==> config.mk <==
export PLATFORM = asap7
export DESIGN_NAME = tx_huge_page_rd_req_flat
export DESIGN_NICKNAME = d
export VERILOG_FILES = /design/src/rtl/tx_huge_page_rd_req_if.sv /design/src/rtl/tx_huge_page_rd_req.sv /design/src/flat_wrapper.sv
export SDC_FILE = /design/constraint.sdc
export NUM_CORES = 1
export LEC_CHECK = 0
export CORE_MARGIN = 1
export CORE_UTILIZATION = 50
export CORNER = WC
export DETAILED_ROUTE_END_ITERATION = 12
export DONT_BUFFER_PORTS = 1
export GPL_TIMING_DRIVEN = 0
export PLACE_DENSITY_LB_ADDON = 0.1
export SYNTH_ARGS = -nofsm -noshare
export SYNTH_HDL_FRONTEND = slang
export SYNTH_SLANG_ARGS = --single-unit
==> constraint.sdc <==
# times in ps, capacitances in fF
create_clock -name trn_clk -period 2600 [get_ports trn_clk]
set_input_delay 130 -clock trn_clk [delete_from_list [all_inputs] [get_ports trn_clk]]
set_output_delay 130 -clock trn_clk [all_outputs]
set_load 1 [all_outputs]
==> src/rtl/tx_huge_page_rd_req_if.sv <==
// TRN transmit bus plus the TX ownership handshake.
// master = MRd issuer, slave = core/arbiter side.
interface tx_huge_page_rd_req_if;
  logic        tx_req;
  logic        tx_gnt;
  logic [63:0] trn_td;
  logic [7:0]  trn_trem_n;
  logic        trn_tsof_n;
  logic        trn_teof_n;
  logic        trn_tsrc_rdy_n;
  logic        trn_tdst_rdy_n;

  modport master (
    output tx_req, trn_td, trn_trem_n, trn_tsof_n, trn_teof_n, trn_tsrc_rdy_n,
    input  tx_gnt, trn_tdst_rdy_n
  );

  modport slave (
    input  tx_req, trn_td, trn_trem_n, trn_tsof_n, trn_teof_n, trn_tsrc_rdy_n,
    output tx_gnt, trn_tdst_rdy_n
  );
endinterface

==> src/rtl/tx_huge_page_rd_req.sv <==
// Splits each unlocked huge page into 64-bit MRd TLPs, tracks outstanding reads, frees pages in 1/2 alternation.
// Optional: define RD_OUTSTANDING_LIMIT_EN to stall issue at MAX_OUTSTANDING outstanding reads.
module tx_huge_page_rd_req #(
  parameter int MAX_RD_QW       = 64,
  parameter int MAX_OUTSTANDING = 8
) (
  input  logic                         trn_clk,
  input  logic                         reset_n,
  input  logic [15:0]                  cfg_completer_id,
  input  logic [63:0]                  huge_page_addr_1,
  input  logic [63:0]                  huge_page_addr_2,
  input  logic [31:0]                  huge_page_qwords_1,
  input  logic [31:0]                  huge_page_qwords_2,
  input  logic                         huge_page_status_1,
  input  logic                         huge_page_status_2,
  output logic                         huge_page_free_1,
  output logic                         huge_page_free_2,
  input  logic                         rd_cpl_done,
  tx_huge_page_rd_req_if.master        trn
);

  typedef enum logic [2:0] {SEL, ARB, HDR0, HDR1, DRAIN, FREE} state_t;

  state_t      state_q, state_d;
  logic        page2_q, page2_d;
  logic [63:0] addr_q, addr_d;
  logic [31:0] rem_q, rem_d;
  logic [4:0]  tag_q, tag_d;
  logic [5:0]  outstanding_q, outstanding_d;

  logic        sel_status;
  logic [63:0] sel_addr;
  logic [31:0] sel_qwords;
  logic [31:0] len_qw;
  logic [9:0]  len_dw;
  logic        eof_acc;
  logic        cpl_dec;
  logic        credit_ok;

`ifdef RD_OUTSTANDING_LIMIT_EN
  localparam logic [5:0] CREDIT_MAX = 6'(MAX_OUTSTANDING);
`else
  // No credit check; the all-ones ceiling only keeps the 6-bit count from wrapping.
  localparam logic [5:0] CREDIT_MAX = 6'h3F | 6'(MAX_OUTSTANDING);
`endif

  assign sel_status = page2_q ? huge_page_status_2 : huge_page_status_1;
  assign sel_addr   = page2_q ? huge_page_addr_2   : huge_page_addr_1;
  assign sel_qwords = page2_q ? huge_page_qwords_2 : huge_page_qwords_1;
  assign len_qw     = (rem_q > 32'(MAX_RD_QW)) ? 32'(MAX_RD_QW) : rem_q;
  // A 512-qword read is 1024 DW, which the 10-bit length field encodes as 0.
  assign len_dw     = {len_qw[8:0], 1'b0};
  assign eof_acc    = (state_q == HDR1) && !trn.trn_tdst_rdy_n;
  assign cpl_dec    = rd_cpl_done && (outstanding_q != 6'd0);
  assign credit_ok  = outstanding_q < CREDIT_MAX;

  always_ff @(posedge trn_clk or negedge reset_n) begin
    if (!reset_n) begin
      state_q       <= SEL;
      page2_q       <= 1'b0;
      addr_q        <= '0;
      rem_q         <= '0;
      tag_q         <= '0;
      outstanding_q <= '0;
    end else begin
      state_q       <= state_d;
      page2_q       <= page2_d;
      addr_q        <= addr_d;
      rem_q         <= rem_d;
      tag_q         <= tag_d;
      outstanding_q <= outstanding_d;
    end
  end

  always_comb begin
    state_d       = state_q;
    page2_d       = page2_q;
    addr_d        = addr_q;
    rem_d         = rem_q;
    tag_d         = tag_q;
    outstanding_d = outstanding_q + {5'd0, eof_acc} - {5'd0, cpl_dec};
    case (state_q)
      SEL: begin
        if (sel_status) begin
          addr_d  = sel_addr;
          rem_d   = sel_qwords;
          state_d = (sel_qwords == 32'd0) ? DRAIN : ARB;
        end
      end
      ARB: begin
        if (trn.tx_gnt && credit_ok) state_d = HDR0;
      end
      HDR0: begin
        if (!trn.trn_tdst_rdy_n) state_d = HDR1;
      end
      HDR1: begin
        if (!trn.trn_tdst_rdy_n) begin
          addr_d  = addr_q + {29'd0, len_qw, 3'b000};
          rem_d   = rem_q - len_qw;
          tag_d   = tag_q + 5'd1;
          state_d = (rem_q == len_qw) ? DRAIN : ARB;
        end
      end
      DRAIN: begin
        if (outstanding_q == 6'd0) state_d = FREE;
      end
      FREE: begin
        page2_d = !page2_q;
        state_d = SEL;
      end
      default: state_d = SEL;
    endcase
  end

  always_comb begin
    trn.tx_req         = 1'b0;
    trn.trn_td         = '0;
    trn.trn_trem_n     = 8'h00;
    trn.trn_tsof_n     = 1'b1;
    trn.trn_teof_n     = 1'b1;
    trn.trn_tsrc_rdy_n = 1'b1;
    huge_page_free_1   = 1'b0;
    huge_page_free_2   = 1'b0;
    case (state_q)
      ARB: trn.tx_req = 1'b1;
      HDR0: begin
        trn.tx_req         = 1'b1;
        trn.trn_tsof_n     = 1'b0;
        trn.trn_tsrc_rdy_n = 1'b0;
        trn.trn_td         = {1'b0, 7'b01_00000, 14'd0, len_dw,
                              cfg_completer_id, 3'b000, tag_q, 4'hF, 4'hF};
      end
      HDR1: begin
        trn.tx_req         = 1'b1;
        trn.trn_teof_n     = 1'b0;
        trn.trn_tsrc_rdy_n = 1'b0;
        trn.trn_td         = addr_q & {{62{1'b1}}, 2'b00};
      end
      FREE: begin
        huge_page_free_1 = !page2_q;
        huge_page_free_2 = page2_q;
      end
      default: ;
    endcase
  end

endmodule

==> src/flat_wrapper.sv <==
// flat-port wrapper written by rule: the top's interface ports become plain ports
module tx_huge_page_rd_req_flat 
#(
  parameter int MAX_RD_QW       = 64,
  parameter int MAX_OUTSTANDING = 8
)
  (trn_clk, reset_n, cfg_completer_id, huge_page_addr_1, huge_page_addr_2, huge_page_qwords_1, huge_page_qwords_2, huge_page_status_1, huge_page_status_2, huge_page_free_1, huge_page_free_2, rd_cpl_done, trn_tx_req, trn_trn_td, trn_trn_trem_n, trn_trn_tsof_n, trn_trn_teof_n, trn_trn_tsrc_rdy_n, trn_tx_gnt, trn_trn_tdst_rdy_n);
  tx_huge_page_rd_req_if trn_i ();
  input  logic trn_clk;
  input  logic reset_n;
  input  logic [15:0] cfg_completer_id;
  input  logic [63:0] huge_page_addr_1;
  input  logic [63:0] huge_page_addr_2;
  input  logic [31:0] huge_page_qwords_1;
  input  logic [31:0] huge_page_qwords_2;
  input  logic huge_page_status_1;
  input  logic huge_page_status_2;
  output logic huge_page_free_1;
  output logic huge_page_free_2;
  input  logic rd_cpl_done;
  output wire logic [$bits(trn_i.tx_req)-1:0] trn_tx_req;
  output wire logic [$bits(trn_i.trn_td)-1:0] trn_trn_td;
  output wire logic [$bits(trn_i.trn_trem_n)-1:0] trn_trn_trem_n;
  output wire logic [$bits(trn_i.trn_tsof_n)-1:0] trn_trn_tsof_n;
  output wire logic [$bits(trn_i.trn_teof_n)-1:0] trn_trn_teof_n;
  output wire logic [$bits(trn_i.trn_tsrc_rdy_n)-1:0] trn_trn_tsrc_rdy_n;
  input wire logic [$bits(trn_i.tx_gnt)-1:0] trn_tx_gnt;
  input wire logic [$bits(trn_i.trn_tdst_rdy_n)-1:0] trn_trn_tdst_rdy_n;
  assign trn_tx_req = trn_i.tx_req;
  assign trn_trn_td = trn_i.trn_td;
  assign trn_trn_trem_n = trn_i.trn_trem_n;
  assign trn_trn_tsof_n = trn_i.trn_tsof_n;
  assign trn_trn_teof_n = trn_i.trn_teof_n;
  assign trn_trn_tsrc_rdy_n = trn_i.trn_tsrc_rdy_n;
  assign trn_i.tx_gnt = trn_tx_gnt;
  assign trn_i.trn_tdst_rdy_n = trn_trn_tdst_rdy_n;
  tx_huge_page_rd_req #(.MAX_RD_QW(MAX_RD_QW), .MAX_OUTSTANDING(MAX_OUTSTANDING)) u_core (.trn_clk(trn_clk), .reset_n(reset_n), .cfg_completer_id(cfg_completer_id), .huge_page_addr_1(huge_page_addr_1), .huge_page_addr_2(huge_page_addr_2), .huge_page_qwords_1(huge_page_qwords_1), .huge_page_qwords_2(huge_page_qwords_2), .huge_page_status_1(huge_page_status_1), .huge_page_status_2(huge_page_status_2), .huge_page_free_1(huge_page_free_1), .huge_page_free_2(huge_page_free_2), .rd_cpl_done(rd_cpl_done), .trn(trn_i));
endmodule
==> results of run 1 <==
==> stage by stage <==
| stage | hold slack [ps] | setup slack (ps) |
|---|---|---|
| 5_1_grt | 19.14 | 1634 |
| 3_5_place_dp | 87.63 | 1669 |
| 2_1_floorplan | 83.25 | 1732 |
| 4_1_cts | 22.69 | 1659 |
| 6_report | 23.50 | 1645 |
| 3_3_place_gp | 85.71 | 1670 |
==> registers in the layout, summed over array words and instances, names as in the netlist <==
signal and cells:
u_core.addr_q 62, u_core.page2_q 1, u_core.state_q 3, u_core.tag_q 5
u_core.outstanding_q 6, u_core.rem_q 32
==> worst max-delay path by stage <==
stage                            startpoint                            end  slack [ps]  cells after the start
5_1_grt        u_core.rem_q[10]$_DFFE_PN0P_  u_core.addr_q[41]$_DFFE_PN0P_        1634                     16
6_report       u_core.rem_q[10]$_DFFE_PN0P_  u_core.addr_q[41]$_DFFE_PN0P_        1645                     16
2_1_floorplan  u_core.rem_q[10]$_DFFE_PN0P_  u_core.addr_q[41]$_DFFE_PN0P_        1732                     16
4_1_cts        u_core.rem_q[10]$_DFFE_PN0P_  u_core.addr_q[41]$_DFFE_PN0P_        1659                     16
3_3_place_gp   u_core.rem_q[10]$_DFFE_PN0P_  u_core.addr_q[41]$_DFFE_PN0P_        1670                     16
3_5_place_dp   u_core.rem_q[10]$_DFFE_PN0P_  u_core.addr_q[41]$_DFFE_PN0P_        1669                     16
==> Yosys cell counts (all sizes together) (10+ instances only) <==
cell	count	share of area
OAI21	45	0.034
OR5	33	0.025
NOR2	66	0.038
AOI21	25	0.019
OA21	44	0.029
XOR2	11	0.011
NAND2	89	0.051
XNOR2	10	0.010
OA211	41	0.031
OR3	58	0.033
AND2	107	0.061
AO32	17	0.013
INV	76	0.022
BUF	145	0.071
AND4	28	0.019
DFFASRHQN	109	0.27
OR2	25	0.014
AO21	141	0.080
OAI22	18	0.017
AOI22	46	0.044
OR4	61	0.041
AND3	40	0.023
==> critical path: stages (launching register included) <==
cell and delay (ps):
DFFASRHQNx1 125, AND4x2 78, AND4x1 69, BUFx6f 44, NAND3x1 40, OR3x1 54
INVx1 20, FAx1 41, AO21x1 43, OA21x2 26, OA22x2 47, OR5x1 83
AND2x4 48, OR3x1 63, OR5x1 78, OA211x2 59, BUFx6f 27
==> layout make-up <==
class / instances / share of cell area
multi-input cells: 951 / 0.5971
flip-flops and latches: 109 / 0.2516
well taps: 128 / 0.02273
repair buffers: 1 / 0.001065
clock buffers: 12 / 0.008345
plain buffers: 145 / 0.06632
tie cells: 117 / 0.03116
clock inverters: 3 / 0.001420
inverters: 76 / 0.02024
==> routing by layer <==
| metal | vias up | share of wire | wire (um) |
|---|---|---|---|
| M5 | 10 | 0.047 | 258 |
| M1 | 4745 | - | - |
| M3 | 1602 | 0.44 | 2406 |
| M6 | 0 | 0.0017 | 9 |
| M2 | 7716 | 0.33 | 1815 |
| M7 | - | 0 | 0 |
| M4 | 239 | 0.18 | 959 |
==> logic make-up (layout without fill, tap and decap cells) <==
family	count (synthesis)	count (layout)	share of synthesized area
adder cells (fa/ha/maj)	4	4	0.004364
flip-flops	109	109	0.2689
buffers and inverters	221	237	0.09250
AO/OA/AOI/OAI	405	405	0.2946
AND/OR/NAND/NOR	521	521	0.3172
other	2	117	0.0005692
XOR/XNOR	21	21	0.02191
==> report_power, final <==
part           internal [mW]  switching [mW]  total [mW]
Sequential            0.0684          0.0282      0.0969
Clock                0.00789          0.0135      0.0214
Combinational         0.0911           0.121       0.213
Total                  0.167           0.162       0.331
==> metrics list, run 1 <==
- Maximum operating frequency: about 1000 MHz
* Detailed-route wire length per cell: 3.534 um
- The completed layout was analyzed and its total power is roughly 330 uW.
* Number of buffers added by the clock tree synthesis step: 9
- For the final database, setup skew stands at between 9 and 10 ps.
- Total Routed Length: roughly 5500 um
- The detail route stage leaves a number of antenna-violating nets equal to 0.
- Die X: slightly below 20 um
- Final design instance area without fill: between 150 and 200 um2
- Worst max-slew margin expressed relative to the limit: 0.2465
* Overflow left after global routing: 0
- Die Footprint: between 300 and 400 um2
* Port buffer count: 0
* Critical path type: reg -> reg
- TritonCTS sink count: ~110
* RePlAce Congestion: 0.6511
- Core Box Area: 302.3 um2
- Total Negative Setup Slacks: 0 ps
- Count of maximum capacitance violations: 0
- After the flow finishes, the layout carries non-filler instances totaling around 1500.
* I/O pin total: about 290
* Startpoint of the most critical register-to-register path: u_core.rem_q[10]$_DFFE_PN0P_
- Internal reg-to-reg setup slack: between 1500 and 2000 ps
- Hold buffer count at cts: 1
* Final critical path time including I/O delays and setup: 955.1 ps
* Worst Max-Slew Pin Slew: 241.1 ps
- The hold violation count in the final report was 0.
- 1st-iter DRT viols: about 440
- After synthesis, the share of flip-flops with an asynchronous set or reset is 1.000.
* Fraction of the yosys area taken by sequential cells: 0.2689
- Commonest non-fill, non-tap cells in the layout: 141 x AO21x1, 140 x BUFx2, 109 x DFFASRHQNx1, 109 x TIEHIx1, 106 x AND2x2
- Measured on the finished design, the core utilization comes to 0.5432.
* Area used by multi-input combinational logic: between 90 and 100 um2
- The mapped netlist covers around 150 um2.
- Beginning of the worst hold path: huge_page_qwords_2[5]
* Unrepaired setup endpoints after global routing: false
- Effective utilization at floorplan: 0.5083
- The flow ran to the end, and the final reports show no timing, DRC or antenna violations.
- Min-Delay Path Class: in -> reg
- Cell at the root of the clock tree: BUFx4
- Counting flops and latches in the post-synthesis netlist gives 109.
- Worst hold path cell count: 2
- For this run, global-route usage on M2 was measured as 0.3864.
- For this design the static power due to leakage is about 1500 nW.
- Summed over all nets, the half-perimeter wirelength after detailed placement is ~4200 um.
- The die is around 20 um tall.
- Summing all placed instances gives a cell area of approximately 160 um2.
- DRC violations left: 0
- Synthesis produced a netlist whose cell count is 1283.
- For this design the ratio of total power to cell area is between 2000 and 2500 mW/mm2.
* TritonCTS clock tree: done
* Maximum clock path buffer count: 2
* Diode count: 0
- Across the VDD grid, the largest voltage drop is 0.0009645 V.
- Final layout net count: ~1600
- Setup fix buffers added after clock tree synthesis: 0
* Total number of placement rows: 64
* Ratio of cells with drive above 1 in the final layout: 0.2956
- Summing all flip-flop and latch instances after layout gives 41.32 um2.
- The worst hold path terminates at u_core.rem_q[5]$_DFFE_PN0P_.
* Average via count per standard cell: 9.281
- Dividing the synthesized area by the synthesized cell count gives between 0.1 and 0.15 um2.
- Setup violations remaining at the end of the flow were counted as 0.
* CP endpoint kind: flop
- For this run, the number of Yosys warnings is 1.
* Largest net degree at the start of global routing: 110
- Clock-pin slew reported for the worst setup and hold paths after clock tree synthesis: 52 ps
- Across every metal layer, demand over resource in global routing totals 0.1656.
* Clock Latency Late Sink: approximately 110 ps
* Most common library cell in the layout ignoring fill and taps: AO21x1
* GR Util M4: 0.07032
- Data arrives at the worst endpoint at roughly 1100 ps.
- In the global route stage, M3 resource usage came out at 0.3095.
- STA puts the critical path data required time at roughly 2700 ps.
- Final critical-path share of the clock period: 0.3674
- In the synthesized netlist the dominant register cell turns out to be DFFASRHQNx1.
- In this run the most used layer during global routing was M2.
- Wire length of the first global-routing pass: around 7600 um
- Setup crit start kind: flop
- In this run, placement finished with an instance count of 1526.
* H-Tree Depth: 3
- Area delta synth->final: 6.859%
- Worst-path maximum fanout: 10
* TritonRoute pass-1 iters: 4
- The number of pins with negative max-slew slack in the final report was 0.
- After filler insertion, the fill cell instance count of the layout stands at between 1500 and 2000.
- The number of global-route vias before repair came to 11980.
- After synthesis, the netlist uses 39 different library cells.
- Critical register-to-register path endpoint: u_core.addr_q[41]$_DFFE_PN0P_
- Worst r2r path cells: 16
* Via count: between 10000 and 15000
(Power assumes the default switching activity.)
==> run 2, diff against run 1 <==
==> constraint.sdc (replaced) <==
# times in ps, capacitances in fF
create_clock -name trn_clk -period 805 [get_ports trn_clk]
set_input_delay 40.25 -clock trn_clk [delete_from_list [all_inputs] [get_ports trn_clk]]
set_output_delay 40.25 -clock trn_clk [all_outputs]
set_load 1 [all_outputs]
==> run 2 against run 1 <==
  * The run now ends with negative hold slack unresolved
  * Utilization rose by 4.7 points
  * Clock-buffer cell count grew 1
  * Combinational power increased to 3.5 times the previous value
  * Critical endpoint is now u_core.addr_q[40]$_DFFE_PN0P_
  * First-iteration DRC count is 14% lower
  * Highest routed layer is now M7
  * Critical path type unchanged
==> metrics list, run 2 (same netlist as run 1, synthesis figures left out) <==
- Total routing usage reported by global routing: 0.1753
- Number of slew-limit violations in the final report: 0
- Proportion of power drawn by flip-flops and latches: 0.270
* Ratio of cells with drive above 1 in the final layout: 0.3845
- The share of total power dissipated in combinational logic is 0.662.
- After global routing, the most crowded layer is M2.
- In this run the power density over the cells is between 6000 and 7000 mW/mm2.
* Setup crit start kind: flop
- The hold violation count in the final report came to 2.
- Summing all placed instances gives a cell area of around 160 um2.
* Cell Chain, Critical Path: AND4x2 -> AND4x2 -> NAND3x2 -> OR3x1 -> INVx1 -> FAx1 -> AO21x1 -> OA21x2 -> OA22x2 -> OR5x1 -> AND2x4 -> OR4x1 -> OR5x1 -> AND4x1
- Unrepaired setup endpoints after global routing: false
- At the end of the flow, the number of nets in the layout was 1814.
* Overflow left after global routing: 0
* Critical path type: reg -> reg
- In the detailed route, the total length drawn on M3 is between 2000 and 3000 um.
- Summing all non-filler instances in the final layout gives an area of 178.4 um2.
* Cell at the root of the clock tree: BUFx4
- Number of flip-flops under the largest register name: 62
- Cell Count, Final, Fillers Out: between 1500 and 2000
- The number of global-route vias before repair is between 10000 and 15000.
- Effective utilization at floorplan: 0.5083
* Placed wire-length estimate: 4223 um
- Dividing the detail-routed wire length by the instance count gives roughly 3.3 um.
* Buf+Inv Stages, Crit Path: 1
* Arrival @ worst endpoint: about 900 ps
* Number of buffers added by the clock tree synthesis step: 9
* Count of maximum capacitance violations: 0
- CP endpoint kind: flop
* Hold_ws: -3.930 ps
- The worst pin sits at a relative slew slack of 0.1720.
- Maximum VDD drop: approximately 0.0025 V
* Total of endpoints with negative setup slack in the final report: 0
* Wire length of the first global-routing pass: between 8000 and 9000 um
* DRC violations left: 0
* Number of nets still failing antenna checks after routing: 0
- From bottom edge to top edge, the die measures roughly 20 um.
* CP max-delay cell: DFFASRHQNx1
- Most common library cell in the layout ignoring fill and taps: BUFx2
- Min-Delay Path Class: in -> async
- Of all nets on the critical path, the largest fanout is 7.
* H-Tree Depth: 3
- Average via count per standard cell: between 8 and 9
- For this run, global-route usage on M3 was measured as 0.3450.
* Diode count: 0
- The largest single stage delay on the critical path is between 100 and 150 ps.
* Largest net degree at the start of global routing: between 90 and 100
- After the first detailed-routing iteration, the DRC count stood at around 370.
- Wl on M2: 1811 um
- After layout, the design draws a total of ~1.1 mW.
- Die Footprint: between 300 and 400 um2
* Global Route M2 Usage: 0.3986
- Of the total power, the share spent switching nets is 0.4841.
* Internal power summed over all cells: ~570 uW
- Total number of placement rows: 64
- The die is approximately 20 um wide.
- GR Util M4: 0.06513
* Clock Latency Late Sink: around 100 ps
- TritonCTS clock tree: done
- Wires add up to 5741 um.
- The checks that failed: negative hold slack.
- Clock-pin slew reported for the worst setup and hold paths after clock tree synthesis: 53 ps
- Summed over all cells, the static leakage comes to roughly 1700 nW.
* Final critical-path share of the clock period: 0.9858
- Core Box Area: roughly 300 um2
* Final critical path time including I/O delays and setup: 793.5 ps
- Derived from the worst setup path, the maximum achievable clock frequency is 1260 MHz.
* Clk network pwr share: 0.068
* Register ranked first by flip-flop count: u_core.addr_q
- Crit path required time: just over 900 ps
- Port buffer count: 0
- At the end of routability-driven placement, the weighted congestion stood at approximately 0.67.
- Top Family by Delay on Critical Path: simple AND/OR/NAND/NOR gates
- Maximum clock path buffer count: 2
- Pin placement for this block handled 293 I/O pins.
- Switching pwr: between 500 and 600 uW
* Final core occ: 0.5901
* Number of cells in the design after placement: around 1500
* TritonRoute pass-1 iters: 4
- The top cell types in the final layout, fill and taps aside, are 327 x BUFx2, 140 x AO21x1, 109 x DFFASRHQNx1, 109 x TIEHIx1, 106 x AND2x2.
- The clock net in this run drives a total of ~110 sinks.
- Registers with the highest flip-flop counts: u_core.addr_q: 62 flops, u_core.rem_q: 32 flops, u_core.outstanding_q: 6 flops
* Largest clock skew in the final design: 9.553 ps
- In the detailed route, the total length drawn on M4 is 998 um.
* Worst Max-Slew Pin Slew: 265.0 ps
* Status: finished with violations
- Relative to the synthesized area, the layout overhead comes to 16.08%.
- Via count: ~15000
[run 2: cell count changes in the layout (fill, tap and decap cells not counted), moves of 3 or more]
cell,previous run,this run
AND4x1,24,20
AND4x2,4,8
BUFx2,140,327
BUFx6f,4,1
[run 2: repair_timing]
action | CTS | global route
pin swaps | 13 | 11
endpoints found under the setup margin | 24 | 23
endpoints found under the hold margin | 178 | 12
hold buffers | 137 | 12
setup buffers | 33 | 10
[run 2: layer usage]
metal,up-vias,part of all wire
M7,-,0.00052
M6,4,0.00052
M5,14,0.048
M4,259,0.17
M3,1717,0.46
M2,8138,0.32
M1,5119,-
[run 2: path summary, 6_finish.rpt]
path	from	end	slack, ps	depth (start not counted)
setup / recovery	u_core.rem_q[16]$_DFFE_PN0P_	u_core.addr_q[40]$_DFFE_PN0P_	11	14
hold / removal	reset_n	u_core.addr_q[44]$_DFFE_PN0P_	-4	3
setup reg to reg	u_core.rem_q[16]$_DFFE_PN0P_	u_core.addr_q[40]$_DFFE_PN0P_	11	14
hold reg to reg	u_core.addr_q[52]$_DFFE_PN0P_	u_core.addr_q[52]$_DFFE_PN0P_	93	1
max in group asynchronous	reset_n	u_core.addr_q[36]$_DFFE_PN0P_	667	4
min in group trn_clk	huge_page_addr_2[47]	u_core.addr_q[47]$_DFFE_PN0P_	2	3
[run 2: cell type report]
cell class,instances,area (um2)
fill,1845,123.9
multi-input combinational,951,98.46
sequential,109,41.32
timing repair buffer,192,14.11
buffer,141,10.44
tie,117,5.118
tap,128,3.732
inverter,76,3.324
clock buffer,13,1.604
clock inverter,3,0.2916
[run 2: through the flow]
stage,setup TNS (ps),worst slack [ps]
4_1_cts,0,0.5795
3_3_place_gp,-1565,-110.3
3_5_place_dp,-1701,-116.4
6_report,0,11.46
2_1_floorplan,-194.0,-53.01
5_1_grt,0,0.5126
[run 2: worst min-delay path: stages]
cell,delay [ps]
BUFx2,19
BUFx2,23
BUFx8,62
[run 2: power by group through the flow]
stage | Sequential (mW) | Clock, mW | Combinational (mW)
floorplan | 0.293 | 0 | 0.560
global placement | 0.313 | 0 | 0.665
detailed placement | 0.313 | 0 | 0.669
CTS | 0.298 | 0.0762 | 0.720
global route | 0.303 | 0.0791 | 0.761
finish | 0.301 | 0.0764 | 0.739
==> run 3, diff against run 2 <==
--- a/config.mk
+++ b/config.mk
@@ -6,7 +6,7 @@
 export NUM_CORES = 1
 export LEC_CHECK = 0
 export CORE_MARGIN = 1
-export CORE_UTILIZATION = 50
+export CORE_UTILIZATION = 55
 export CORNER = WC
 export DETAILED_ROUTE_END_ITERATION = 12
 export DONT_BUFFER_PORTS = 1
==> run 3 against run 2 <==
  * The flow still finishes with violations (negative hold slack)
  * Flip-flop and latch count unchanged
  * Utilization grew 5.2 points
  * Cell count down 1.5%
  * Largest cell class unchanged
  * Via count shrank 1.2%
  * Clock power decreased by 12%
  * Clock skew is 0.17 ps lower
==> metrics list, run 3 (same netlist as run 1, synthesis figures left out) <==
* Total of endpoints with negative setup slack in the final report: 0
- Dividing the detail-routed via count by the number of cells gives 8.841.
- Wire length of the first global-routing pass: between 7000 and 8000 um
- Among cell families on the critical path, the largest total delay comes from simple AND/OR/NAND/NOR gates.
- Derived from the worst setup path, the maximum achievable clock frequency is around 1200 MHz.
* Detailed-route wire length per cell: 3.206 um
- Worst Max-Slew Pin Slew: approximately 240 ps
* Number of flip-flops under the largest register name: 62
* Crit path required time: slightly above 900 ps
* Total number of placement rows: slightly above 60
- DRC violations left: 0
- Arrival @ worst endpoint: between 900 and 1000 ps
- The worst pin sits at a relative slew slack of 0.2547.
- Dividing the final minimum period by the clock period gives 0.9964.
- Of the cells placed in the final design, the portion with a size suffix greater than 1 is 0.3767.
- Between clock sinks in the finished design, the worst skew comes to between 9 and 10 ps.
* Final critical path time including I/O delays and setup: around 800 ps
- Setup repair after global routing could not meet its margin everywhere.
* Number of buffers added by the clock tree synthesis step: 9
* Final number of hold-violating endpoints: 1
- Number of global-route vias before repair: approximately 13000
* CP endpoint kind: flop
- Final core occ: 0.6423
* Status: finished with violations
* Crit-path max cell delay: between 100 and 150 ps
- Min-Delay Path Class: in -> reg
- In this run the worst path has a maximum fanout of 6.
- After legalization and detailed placement, the total HPWL measured a little over 4000 um.
* Register ranked first by flip-flop count: u_core.addr_q
- The clock reaches the later pin of the worst-skew pair after just over 100 ps.
* Count of maximum capacitance violations: 0
- After detailed routing, the wire length on M2 is 1634 um.
- After detailed routing, the total wire length is roughly 5500 um.
- The slowest stage of the critical path is the DFFASRHQNx1 cell.
- In this run the power density over the cells is between 6000 and 7000 mW/mm2.
- RePlAce Congestion: about 0.67
- In this run the number of H-tree levels came out at 3.
- Routed M3 length: around 2500 um
- Die Footprint: 350.3 um2
* Buf+Inv Stages, Crit Path: 2
* Number of nets still failing antenna checks after routing: 0
- Setup crit start kind: flop
- Diode count: 0
* Critical path type: reg -> reg
- The first detailed-routing pass ran for 4 iterations.
- Die Height: roughly 19 um
- No sink is reached through more buffers than the 2 on the longest clock path.
- Cell area reported after detailed placement: 162.4 um2
- Total routing usage reported by global routing: 0.1823
- 1st-iter DRT viols: between 400 and 500
* Failing checks: negative hold slack
* TritonCTS sink count: ~110
* Final design instance area without fill: between 150 and 200 um2
- Compared with the post-synthesis result, the final layout area differs by 14.86%.
- In this run the horizontal extent of the chip is roughly 19 um.
- Entering global routing, the biggest net connects 92 pins.
- The signal on the critical path passes through AND4x2 -> AND4x2 -> NAND3x2 -> OR3x1 -> INVx2 -> FAx1 -> AO21x1 -> OA21x2 -> OA22x2 -> OR5x1 -> AND2x4 -> OR3x1 -> OR5x1 -> OA211x2 -> BUFx6f.
* Via count: ~15000
- Cell Count, Final, Fillers Out: about 1700
* Commonest non-fill, non-tap cells in the layout: 306 x BUFx2, 140 x AO21x1, 109 x DFFASRHQNx1, 109 x TIEHIx1, 106 x AND2x2
- Clock tree synthesis selected as its root buffer the cell BUFx4.
* Design Power: roughly 1.1 mW
- Clock-pin slew reported for the worst setup and hold paths after clock tree synthesis: 51 ps
- IR analysis of the VDD net gives a maximum drop of slightly above 0.004 V.
- Registers with the highest flip-flop counts: u_core.addr_q: 62 flops, u_core.rem_q: 32 flops, u_core.outstanding_q: 6 flops
- Port buffer count: 0
- Number of cells in the design after placement: 1520
* TritonCTS clock tree: done
- Leakage power figure: 1723 nW
- Filler cell count: 1618
- Number of slew-limit violations in the final report: 0
* Core Box Area: 274.8 um2
* Hold_ws: -0.2692 ps
- The library cell used most frequently in the layout, excluding fill and tap cells, is BUFx2.
- I/O pin total: ~300
- Effective utilization at floorplan: 0.5592
* Final layout net count: approximately 1800
- Summed over all layers, the global routing overflow is 0.
- Total length of routed M4 wires: between 1000 and 1500 um
run 3: repair_timing:
action	in CTS	in global routing
hold endpoints to repair	175	4
setup buffers	35	1
pin swaps	10	8
hold buffers	130	4
setup endpoints to repair	24	12
run 3: power breakdown:
group | switching [mW] | leakage [nW] | total [mW] | internal, mW
registers | 0.0798 | 278 | 0.301 | 0.221
logic | 0.409 | 1420 | 0.729 | 0.319
clock network | 0.0435 | 24.9 | 0.0670 | 0.0235
run 3: through the flow:
step                setup TNS, ps  worst slack (ps)
global placement            -1496            -108.5
floorplan                  -194.0            -53.01
detailed placement          -1573            -110.0
CTS                             0             3.520
finish                          0             2.895
global route               -5.281            -5.281
run 3: area by class of cell:
type	instances	area [um2]	area share
buffer	143	10.63	0.06021
clock buffer	13	1.312	0.007434
clock inverter	3	0.2479	0.001404
inverter	76	3.339	0.01891
multi-input combinational	951	98.40	0.5574
sequential	109	41.32	0.2341
tap	122	3.558	0.02015
tie	117	5.118	0.02899
timing repair buffer	170	12.60	0.07136
run 3: routing by layer:
layer / up-vias / track usage / share of wire
M7: - / 0 / 0
M6: 0 / 0 / 0.0015
M5: 5 / 0.05941 / 0.055
M4: 289 / 0.06828 / 0.19
M3: 1786 / 0.3547 / 0.45
M2: 7906 / 0.4153 / 0.30
M1: 5079 / - / -
run 3: final timing paths:
kind / to / start / slack (ps) / cells past startpoint
min: u_core.addr_q[52]$_DFFE_PN0P_ / huge_page_addr_1[52] / -0.3 / 4
max reg2reg: u_core.addr_q[41]$_DFFE_PN0P_ / u_core.rem_q[10]$_DFFE_PN0P_ / 3 / 15
min reg2reg: u_core.addr_q[63]$_DFFE_PN0P_ / u_core.addr_q[63]$_DFFE_PN0P_ / 89 / 1
max: u_core.addr_q[41]$_DFFE_PN0P_ / u_core.rem_q[10]$_DFFE_PN0P_ / 3 / 15
max in group asynchronous: u_core.addr_q[51]$_DFFE_PN0P_ / reset_n / 662 / 4
min in group asynchronous: u_core.addr_q[62]$_DFFE_PN0P_ / reset_n / 1 / 3
run 3: worst min-delay path: cells and delay by family:
family / cells / cell delay, ps
AND/OR/NAND/NOR: 1 / 25
AO/OA/AOI/OAI: 3 / 67
